<file path="config.mk">
export PLATFORM = asap7
export DESIGN_NAME = pci_reset_sequencer
export DESIGN_NICKNAME = d
export VERILOG_FILES = /design/src/rtl/pci_reset_sequencer.sv
export SDC_FILE = /design/constraint.sdc
export NUM_CORES = 1
export LEC_CHECK = 0
export BUFFER_PORTS_ARGS = -buffer_cell BUFx4_ASAP7_75t_R
export CORE_MARGIN = 2
export CORE_UTILIZATION = 50
export CORNER = TC
export CTS_CLUSTER_DIAMETER = 10
export DETAILED_ROUTE_END_ITERATION = 10
export PLACE_DENSITY = 0.7
export SETUP_SLACK_MARGIN = 5.0
export SLEW_MARGIN = 0
export SYNTH_ARGS = -nofsm -noshare
export SYNTH_HDL_FRONTEND = slang
export SYNTH_SLANG_ARGS = --single-unit
</file>
<file path="constraint.sdc">
# times in ps, capacitances in fF
create_clock -name pci_clk -period 555 [get_ports pci_clk]
set_input_delay 27.75 -clock pci_clk [delete_from_list [all_inputs] [get_ports pci_clk]]
set_output_delay 27.75 -clock pci_clk [all_outputs]
set_load 0.5 [all_outputs]
</file>
<file path="src/rtl/pci_reset_sequencer.sv">
// pci_reset_sequencer: drives the PCI reset pad on software request and derives a
// synchronized, stretched core reset from the pad reset input.
module pci_reset_sequencer #(
    parameter int OUT_CYCLES     = 64,
    parameter int RELEASE_CYCLES = 8
) (
    input  logic       pci_clk,
    input  logic       pci_host_reset_l,
    input  logic       pci_reset_raw,
    input  logic       sw_reset_request,
    input  logic       pci_host_mode,
    output logic       pci_reset_out_oe_comb,
    output logic       pci_reset_int,
    output logic       reset_out_busy,
    output logic [7:0] reset_event_count
);
    localparam logic [9:0] OUT_LOAD = 10'(OUT_CYCLES - 1);
    localparam logic [7:0] REL_LOAD = 8'(RELEASE_CYCLES);

    typedef enum logic [1:0] {IDLE, DRIVE, RECOVER} state_t;

    state_t     state, state_next;
    logic       sync1, raw_sync, raw_sync_d;
    logic [1:0] boot;
    logic [9:0] drive_cnt;
    logic [7:0] rel_cnt;

    always_ff @(posedge pci_clk or negedge pci_host_reset_l) begin
        if (!pci_host_reset_l) state <= IDLE;
        else                   state <= state_next;
    end

    always_comb begin
        state_next = state;
        case (state)
            IDLE:    if (sw_reset_request && pci_host_mode) state_next = DRIVE;
            DRIVE:   if (drive_cnt == 10'd0 || !pci_host_mode) state_next = RECOVER;
            RECOVER: if (!raw_sync) state_next = IDLE;
            default: state_next = IDLE;
        endcase
    end

    // boot flushes for two edges after power-up so the first release matches
    // the normal pad-deassert latency through the synchronizer.
    always_ff @(posedge pci_clk or negedge pci_host_reset_l) begin
        if (!pci_host_reset_l) begin
            sync1                 <= 1'b0;
            raw_sync              <= 1'b0;
            raw_sync_d            <= 1'b0;
            boot                  <= 2'b00;
            drive_cnt             <= 10'd0;
            rel_cnt               <= REL_LOAD;
            pci_reset_out_oe_comb <= 1'b0;
            reset_event_count     <= 8'd0;
        end else begin
            sync1                 <= pci_reset_raw;
            raw_sync              <= sync1;
            raw_sync_d            <= raw_sync;
            boot                  <= {boot[0], 1'b1};
            pci_reset_out_oe_comb <= (state_next == DRIVE);
            if (state == IDLE && state_next == DRIVE)
                drive_cnt <= OUT_LOAD;
            else if (state == DRIVE && drive_cnt != 10'd0)
                drive_cnt <= drive_cnt - 10'd1;
            if (raw_sync || state != IDLE || !boot[1])
                rel_cnt <= REL_LOAD;
            else if (rel_cnt != 8'd0)
                rel_cnt <= rel_cnt - 8'd1;
            if (raw_sync && !raw_sync_d && reset_event_count != 8'hFF)
                reset_event_count <= reset_event_count + 8'd1;
        end
    end

    assign pci_reset_int  = (rel_cnt != 8'd0);
    assign reset_out_busy = (state != IDLE);
endmodule

</file>
==> flow_metrics.tcl, run 1 <==
set metrics [dict create \
    run_status "completed" \
    clock_latency_ps 52 \
    worst_slew_pin_slew_ps 87.4 \
    max_freq_mhz 3430 \
    worstHoldPathType "input port to async pin" \
    cp_cell_sequence "AND4x1, NAND2x1, BUFx4" \
    dp.final_hpwl_um 318 \
    avgViaCountPerCell 6.21 \
    nNetsFinal 227 \
    path_clk_slew_ps 32 \
    place_congestion 0.560 \
    ctsResizeCount 0 \
    drive_gt1_share_pct 22.0 \
    rsz0062_at_grt "false" \
    pwr-share-clk_pct 25.3 \
    die_area_um2 121 \
    core-area_um2 46.7 \
    drv_slew 0 \
    endpoint_kind "output port" \
    power_switching_mw 0.0670 \
    die_h_um 11.0 \
    critPathMaxFanout 9 \
    clockRootBuffer "BUFx2" \
    clockBufferDepth 2 \
    hold_viol 0 \
    ir_drop_mv 1.39 \
    drv_cap 0 \
    switching_share_pct 34.1 \
    period_share_pct 52.6 \
    ant_nets 0 \
    start_util_pct 52.7 \
    setup_violations 0 \
    critPathArrivalTime_ps 264 \
    fin_crit_ps 292 \
    slowest_stage "DFFASRHQNx1" \
    cp-start-kind "flop" \
    ios 16 \
    synth_area_um2 24.6 \
    ys_types 31 \
    synth.top_cells.by_area "DFFASRHQNx1 51%, INVx1 4.8%, AND3x1 4.6%" \
    setup_tns_ps 0 \
    vias 1696 \
    cts_buffers 5 \
    grt_remaining_overflow 0 \
    synth_warnings 1 \
    wl_per_cell_um 1.56 \
    first_pass_iters 4 \
    skew_ps 5.03 \
    core.rowCount 25 \
    p_per_area_mw_per_mm2 6580 \
    p_leak_nw 20.3 \
    synth.ff_latch_count 33 \
    intPower_mw 0.129 \
    pre_cts_ws_ps 302 \
    die_w_um 11.0 \
    first_global_vias 1566 \
    numClockSinks 33 \
    cp.required_ps 527 \
    syn_avg_cell_area_um2 0.148 \
    yosys.area.top_type "DFFASRHQNx1" \
    drc 0 \
    grt_pass1_wl_um 701 \
    drtIter0Drc 43 \
    htree_levels 2 \
    pwr-share-seq_pct 44.7 \
    cts_tree "built" \
    syn_inst 166 \
    critPathBufInv 1 \
    syn_to_final_growth_pct 21.5 \
    postCtsSetupRepairBufs 0 \
    ys_seq_area_share_pct 50.9 \
    crit_family "simple AND/OR/NAND/NOR gates" \
    fill_cells 251 \
    diodes 0 \
    combPwrFrac_pct 30.0 \
    portBuffers 15 \
    cp_slowest_stage_delay_ps 78 \
    netlist.area_leader.share_pct 50.9 \
    grt_usage_pct 4.39 \
    setup_slack_ps 263 \
    grt_max_degree 30 \
    crit_type "flop to output port" \
    max_slew_margin_pct 72.7 \
    drt-total-wl_um 425 \
]
[Yosys cell counts]
cell type,number
DFFASRHQNx1,33
INVx1,27
AND3x1,13
AND4x1,10
AO21x1,9
NAND2x1,9
NOR2x1,8
OA21x2,7
AOI21x1,6
OR4x1,6
OAI21x1,5
OR3x1,5
BUFx2,4
OA211x2,3
AND2x2,2
AND5x1,2
AOI211x1,2
OR5x1,2
AND2x4,1
AND3x2,1
AND4x2,1
AND5x2,1
AOI22x1,1
BUFx6f,1
INVx2,1
NAND3x1,1
OR2x2,1
TIEHIx1,1
XNOR2x1,1
XNOR2x2,1
XOR2x2,1
[stage by stage]
step                utilization (%)  total power [mW]  instances  cell area, um2  hold WS, ps
floorplan                         -             0.127        199            26.0         1.08
global placement               61.3             0.147        259            28.6         40.3
global route                   64.0             0.204        273            29.9         6.69
detailed placement             61.3             0.148        259            28.6         40.3
finish                         64.0             0.196        273            29.9         11.3
CTS                            63.9             0.198        272            29.8         1.35
[logic make-up after synthesis]
group | share of synthesized area (%)
simple gates | 25.4
compound gates | 14.8
flops | 50.9
buf+inv | 6.82
xor+xnor | 2.02
other cells | 0.178
[power by group through the flow]
stage	Sequential (mW)	Clock, mW	Combinational (mW)
after floorplan	0.0860	0	0.0411
after global placement	0.0889	0	0.0578
after detailed placement	0.0896	0	0.0588
after CTS	0.0877	0.0507	0.0597
after global routing	0.0889	0.0533	0.0622
final	0.0879	0.0496	0.0589
[cell type report]
type | count | area (um2) | area share [%]
multi-input combinational | 99 | 10.4 | 34.7
tie | 34 | 1.49 | 4.98
timing repair buffer | 21 | 1.97 | 6.59
clock buffer | 8 | 0.846 | 2.83
tap | 50 | 1.46 | 4.88
inverter | 28 | 1.24 | 4.15
sequential | 33 | 12.5 | 41.9
[path summary, 6_finish.rpt]
check,from,end,slack (ps),cells after the start
hold reg to reg,sync1$_DFF_PN0_,raw_sync$_DFF_PN0_,46,1
setup reg to reg,drive_cnt[0]$_DFFE_PN0P_,drive_cnt[8]$_DFFE_PN0P_,297,4
setup / recovery,rel_cnt[0]$_DFFE_PN0P_,pci_reset_int,263,3
hold / removal,pci_host_reset_l,reset_event_count[2]$_DFFE_PN0P_,11,3
max in group asynchronous,pci_host_reset_l,reset_event_count[6]$_DFFE_PN0P_,484,4
min in group pci_clk,pci_reset_raw,sync1$_DFF_PN0_,15,3
[cell usage in the layout (no fill, tap or decap), drive strengths merged]
| master | instances |
|---|---|
| OR3 | 5 |
| AND2 | 3 |
| OAI21 | 5 |
| AOI22 | 1 |
| AND3 | 14 |
| TIEHI | 34 |
| OR5 | 2 |
| INV | 28 |
| NAND2 | 9 |
| OR4 | 6 |
| AOI211 | 2 |
| NOR2 | 8 |
| XNOR2 | 2 |
| OA21 | 7 |
| AND5 | 3 |
| AO21 | 9 |
| AOI21 | 6 |
| BUF | 29 |
| XOR2 | 1 |
| OA211 | 3 |
| DFFASRHQN | 33 |
| NAND3 | 1 |
| AND4 | 11 |
| OR2 | 1 |
[worst reg2reg max path, stage by stage (launching register included)]
cell and delay, ps:
DFFASRHQNx1 79, AND4x2 56, AND5x1 56, AND3x1 29, OA21x2 21
[sequential cells by signal, summed over array words and instances (netlist names)]
register	cells
drive_cnt	10
sync1	1
raw_sync_d	1
rel_cnt	8
reset_event_count	8
raw_sync	1
state	2
boot	2
[repair_timing]
item,in CTS,in global routing
setup endpoints to repair,0,0
hold buffers,5,1
endpoints found under the hold margin,34,1
[routing by layer]
layer	share of wire (%)	global-route usage, %	up-vias	routed length [um]
M7	0	0	-	0
M6	0	0	0	0
M5	2.1	1.35	0	9
M4	7.5	1.87	12	32
M3	55	9.45	81	232
M2	36	8.55	956	151
M1	-	-	647	-
Note: power is estimated with default switching activity, not from simulation.
==> inputs of run 2 (changes only) <==
clock period = 290 ps   (was 555 ps; I/O delays follow)
==> run 2 against run 1 <==
Net effect:
- setup slack worse by 230 ps
- utilization increased by 0.44 points
- largest cell class unchanged
- clock skew shrank 0.79 ps
- clock power grew 59%
- critical endpoint unchanged
- hold slack got worse by 4.4 ps
- largest power group unchanged
- sequential share of layout area is 0.28 points lower
- design area increased by 0.68%
- via count up 1.5%
- critical path type unchanged
- combinational power increased by 99%
- global-route usage increased by 0.20 points
- power rose by 84%
==> flow_metrics.tcl, run 2 (synthesis gave the netlist of run 1 again) <==
set metrics [dict create \
    holdWs_ps 6.96 \
    drive_gt1_share_pct 23.8 \
    avgViaCountPerCell 6.22 \
    setup_tns_ps 0 \
    layout_common_cells "34 x TIEHIx1, 33 x DFFASRHQNx1, 27 x INVx1" \
    critPathMaxFanout 9 \
    regMostFlops "drive_cnt" \
    dp.final_hpwl_um 324 \
    ios 16 \
    core-area_um2 46.7 \
    run_status "completed" \
    path_clk_slew_ps 31 \
    cp_cell_sequence "AND4x2, NAND2x1, BUFx4" \
    drv_cap 0 \
    endpoint_kind "output port" \
    slowest_stage "DFFASRHQNx1" \
    grt_pass1_wl_um 742 \
    top_regs "drive_cnt: 10 flops, rel_cnt: 8 flops, reset_event_count: 8 flops" \
    grt_remaining_overflow 0 \
    crit_family "simple AND/OR/NAND/NOR gates" \
    drt-total-wl_um 433 \
    worst_slew_pin_slew_ps 153 \
    grt_usage_pct 4.59 \
    first_pass_iters 3 \
    numClockSinks 33 \
    drv_slew 0 \
    clock_latency_ps 51 \
    portBuffers 15 \
    crit_type "flop to output port" \
    largest_reg_flops 10 \
    nNetsFinal 231 \
    worstHoldPathType "input port to flop" \
    critPathArrivalTime_ps 247 \
    cp-start-kind "flop" \
    drtIter0Drc 82 \
    clockRootBuffer "BUFx2" \
    htree_levels 2 \
    first_global_vias 1660 \
    start_util_pct 52.7 \
    ir_drop_mv 2.62 \
    wl_per_cell_um 1.56 \
    final_common_cell "TIEHIx1" \
    critPathBufInv 1 \
    die_w_um 11.0 \
    die_h_um 11.0 \
    setup_violations 0 \
    max_freq_mhz 3830 \
    vias 1722 \
    cts_buffers 5 \
    drc 0 \
    hold_viol 0 \
    core.rowCount 25 \
    p_leak_nw 20.8 \
    skew_ps 4.24 \
    grt_max_degree 34 \
    period_share_pct 90.1 \
    ant_nets 0 \
    p_per_area_mw_per_mm2 12000 \
    max_slew_margin_pct 52.1 \
    die_area_um2 121 \
    clockBufferDepth 2 \
    cts_tree "built" \
    syn_to_final_growth_pct 22.3 \
    cp_slowest_stage_delay_ps 77 \
    fin_crit_ps 261 \
    cp.required_ps 276 \
    diodes 0 \
    place_congestion 0.561 \
    rsz0062_at_grt "false" \
]
[run 2: changes by cell type in the layout (fill, tap and decap cells not counted), sizes merged]
| cell | delta |
|---|---|
| BUF | +3 |
| INV | +1 |
[run 2: power breakdown]
part / leakage [nW] / switching, mW / internal [mW] / total, mW
registers: 5.53 / 0.0301 / 0.137 / 0.167
logic: 14.5 / 0.0535 / 0.0632 / 0.117
clock network: 0.725 / 0.0451 / 0.0338 / 0.0789
total: 20.8 / 0.129 / 0.234 / 0.362
[run 2: per-layer routing]
metal  GRT usage (%)  wire length (um)
M7                 0                 0
M6                 0                 0
M5              1.18                 7
M4              1.64                31
M3              9.82               234
M2              9.46               160
[run 2: per-stage QoR]
stage                     total power, mW  util (%)  cell area (um2)  std cells  setup slack (ps)
after global routing                0.377      64.5             30.1        277              19.3
after floorplan                     0.243         -             26.0        199              44.2
final                               0.362      64.5             30.1        277              28.6
after CTS                           0.364      64.4             30.1        277              15.1
after detailed placement            0.285      62.0             28.9        263              40.4
after global placement              0.283      62.0             28.9        263              42.9
[run 2: worst paths after layout]
kind                                           from                               end  slack (ps)  cells past startpoint
min                                   pci_host_mode                state[0]$_DFF_PN0_           7                      3
max reg2reg                drive_cnt[0]$_DFFE_PN0P_          drive_cnt[8]$_DFFE_PN0P_          34                      4
min reg2reg                         sync1$_DFF_PN0_                raw_sync$_DFF_PN0_          46                      1
max in group asynchronous          pci_host_reset_l            rel_cnt[3]$_DFFE_PN1P_         196                      3
max                          rel_cnt[0]$_DFFE_PN0P_                     pci_reset_int          29                      3
min in group asynchronous          pci_host_reset_l  reset_event_count[0]$_DFFE_PN0P_          18                      3
[run 2: repair_timing]
| item | CTS | global route |
|---|---|---|
| resized for setup | 0 | 1 |
| setup buffers | 0 | 0 |
| hold buffers | 6 | 0 |
| setup endpoints to repair | 0 | 1 |
| hold endpoints to repair | 36 | 0 |
[run 2: final cells by class]
class | instances | area, um2
clock buffers | 7 | 0.612
tie cells | 34 | 1.49
well taps | 50 | 1.46
multi-input cells | 99 | 10.4
fillers | 270 | 16.6
repair buffers | 25 | 2.32
inverters | 28 | 1.24
flip-flops and latches | 33 | 12.5
clock inverters | 1 | 0.0729
[run 2: worst register-to-register path, stage by stage, from the launching register on]
cell and delay [ps]:
DFFASRHQNx1 79, AND4x2 56, AND5x1 55, AND3x1 29
OA21x2 21
==> inputs of run 3 (changes only) <==
BUFFER_PORTS_ARGS = default   (was -buffer_cell BUFx4_ASAP7_75t_R)
DONT_BUFFER_PORTS = 1   (was default)
PLACE_DENSITY = 0.68   (was 0.7)
==> run 3 against run 2 <==
Net effect:
- power decreased by 5.9%
- clock-buffer cell count decreased by 1
- die area unchanged
- combinational power decreased by 16%
- register-to-register slack about the same
- fmax increased by 1.9%
- clock power about the same
- clock skew increased by 0.49 ps
- design area decreased by 3.6%
- largest cell class unchanged
- largest power group unchanged
==> flow_metrics.tcl, run 3 (synthesis gave the netlist of run 1 again) <==
set metrics [dict create \
    avgViaCountPerCell 6.10 \
    wl_per_cell_um 1.56 \
    grt_usage_pct 4.30 \
    fin_crit_ps 257 \
    drt-total-wl_um 419 \
    ios 16 \
    worstHoldPathType "input port to async pin" \
    reg2reg_slack_ps 33 \
    numClockSinks 33 \
    drtIter0Drc 57 \
    fill_cells 253 \
    slowest_stage "DFFASRHQNx1" \
    start_util_pct 52.7 \
    skew_ps 4.74 \
    vias 1634 \
    clockRootBuffer "BUFx2" \
    rsz0062_at_grt "false" \
    drive_gt1_share_pct 20.2 \
    multiInputGateArea_um2 10.4 \
    drc 0 \
    portBuffers 0 \
    path_clk_slew_ps 32 \
    htree_levels 2 \
    clock_latency_ps 52 \
    run_status "completed" \
    reg2reg_depth 4 \
    clockBufferDepth 2 \
    cp.required_ps 325 \
    r2r_start "drive_cnt[0]$_DFFE_PN0P_" \
    syn_to_final_growth_pct 17.8 \
    critPathArrivalTime_ps 291 \
    cp_cell_sequence "AND4x2, AND5x1, AND3x1, OA21x2" \
    ctsResizeCount 0 \
    p_leak_nw 18.9 \
    max_freq_mhz 3900 \
    drv_cap 0 \
    ant_nets 0 \
    max_slew_margin_pct 59.7 \
    drv_slew 0 \
    r2r-end "drive_cnt[8]$_DFFE_PN0P_" \
    crit_type "flop to flop" \
    first_pass_iters 3 \
    dpl_cell_area_um2 27.4 \
    postCtsHoldBufs 12 \
    dp.final_hpwl_um 318 \
    critPathBufInv 0 \
    diodes 0 \
    regMostFlops "drive_cnt" \
    hold_viol 0 \
    ir_drop_mv 2.16 \
    postCtsSetupRepairBufs 0 \
    endpoint_kind "flop" \
    final_area_um2 29.0 \
    period_share_pct 88.5 \
    first_global_vias 1498 \
    setup_tns_ps 0 \
    cp_slowest_stage_delay_ps 79 \
    critPathMaxFanout 6 \
    layout_common_cells "34 x TIEHIx1, 33 x DFFASRHQNx1, 27 x INVx1" \
    core-area_um2 46.7 \
    setup_violations 0 \
    crit_family "simple AND/OR/NAND/NOR gates" \
    grt_pass1_wl_um 681 \
    place_congestion 0.576 \
    worst_slew_pin_slew_ps 129 \
    cp-start-kind "flop" \
    final_common_cell "TIEHIx1" \
    grt_remaining_overflow 0 \
    largest_reg_flops 10 \
    p_per_area_mw_per_mm2 11800 \
    die_h_um 11.0 \
    grt_max_degree 30 \
    die_area_um2 121 \
    top_regs "drive_cnt: 10 flops, rel_cnt: 8 flops, reset_event_count: 8 flops" \
    nNetsFinal 222 \
    core.rowCount 25 \
    cts_buffers 5 \
    regArea_um2 12.5 \
    cts_tree "built" \
    die_w_um 11.0 \
]
## run 3: worst max path at each step
stage / slack [ps] / end / cells after the start / startpoint
finish: 33 / drive_cnt[8]$_DFFE_PN0P_ / 4 / drive_cnt[0]$_DFFE_PN0P_
global route: 30 / drive_cnt[7]$_DFFE_PN0P_ / 4 / drive_cnt[0]$_DFFE_PN0P_
CTS: 35 / drive_cnt[7]$_DFFE_PN0P_ / 4 / drive_cnt[0]$_DFFE_PN0P_
detailed placement: 43 / drive_cnt[7]$_DFFE_PN0P_ / 4 / drive_cnt[0]$_DFFE_PN0P_
global placement: 47 / drive_cnt[7]$_DFFE_PN0P_ / 4 / drive_cnt[0]$_DFFE_PN0P_
floorplan: 44 / reset_event_count[2]$_DFFE_PN0P_ / 5 / reset_event_count[2]$_DFFE_PN0P_
## run 3: layer usage
layer / global-route usage (%) / routed length (um)
M7: 0 / 0
M6: 0 / 0
M5: 1.08 / 11
M4: 2.07 / 41
M3: 9.27 / 227
M2: 8.35 / 140
## run 3: cell type report
class,instances,share of cell area [%]
flip-flops and latches,33,43.2
well taps,50,5.03
inverters,28,4.28
multi-input cells,99,35.8
clock buffers,6,1.86
repair buffers,16,4.23
clock inverters,2,0.553
tie cells,34,5.13
## run 3: worst min-delay path, cell delays in order
cell	delay, ps
BUFx2	13
BUFx2	16
BUFx2	55
## run 3: stage by stage
| stage | instances | worst slack, ps | power [mW] | hold WS [ps] | utilization, % |
|---|---|---|---|---|---|
| 2_1_floorplan | 199 | 44.2 | 0.243 | -12.2 | - |
| 3_3_place_gp | 248 | 47.0 | 0.256 | -8.25 | 58.8 |
| 3_5_place_dp | 248 | 42.8 | 0.260 | -7.34 | 58.8 |
| 4_1_cts | 268 | 35.0 | 0.343 | 6.91 | 62.1 |
| 5_1_grt | 268 | 30.1 | 0.355 | 5.95 | 62.1 |
| 6_report | 268 | 33.4 | 0.341 | 7.38 | 62.1 |
## run 3: power by group
group / total, mW / internal [mW] / switching [mW] / leakage, nW
clock: 0.0791 / 0.0321 / 0.0469 / 0.759
combinational: 0.0985 / 0.0441 / 0.0543 / 12.6
sequential: 0.163 / 0.136 / 0.0268 / 5.53
total: 0.341 / 0.213 / 0.128 / 18.9
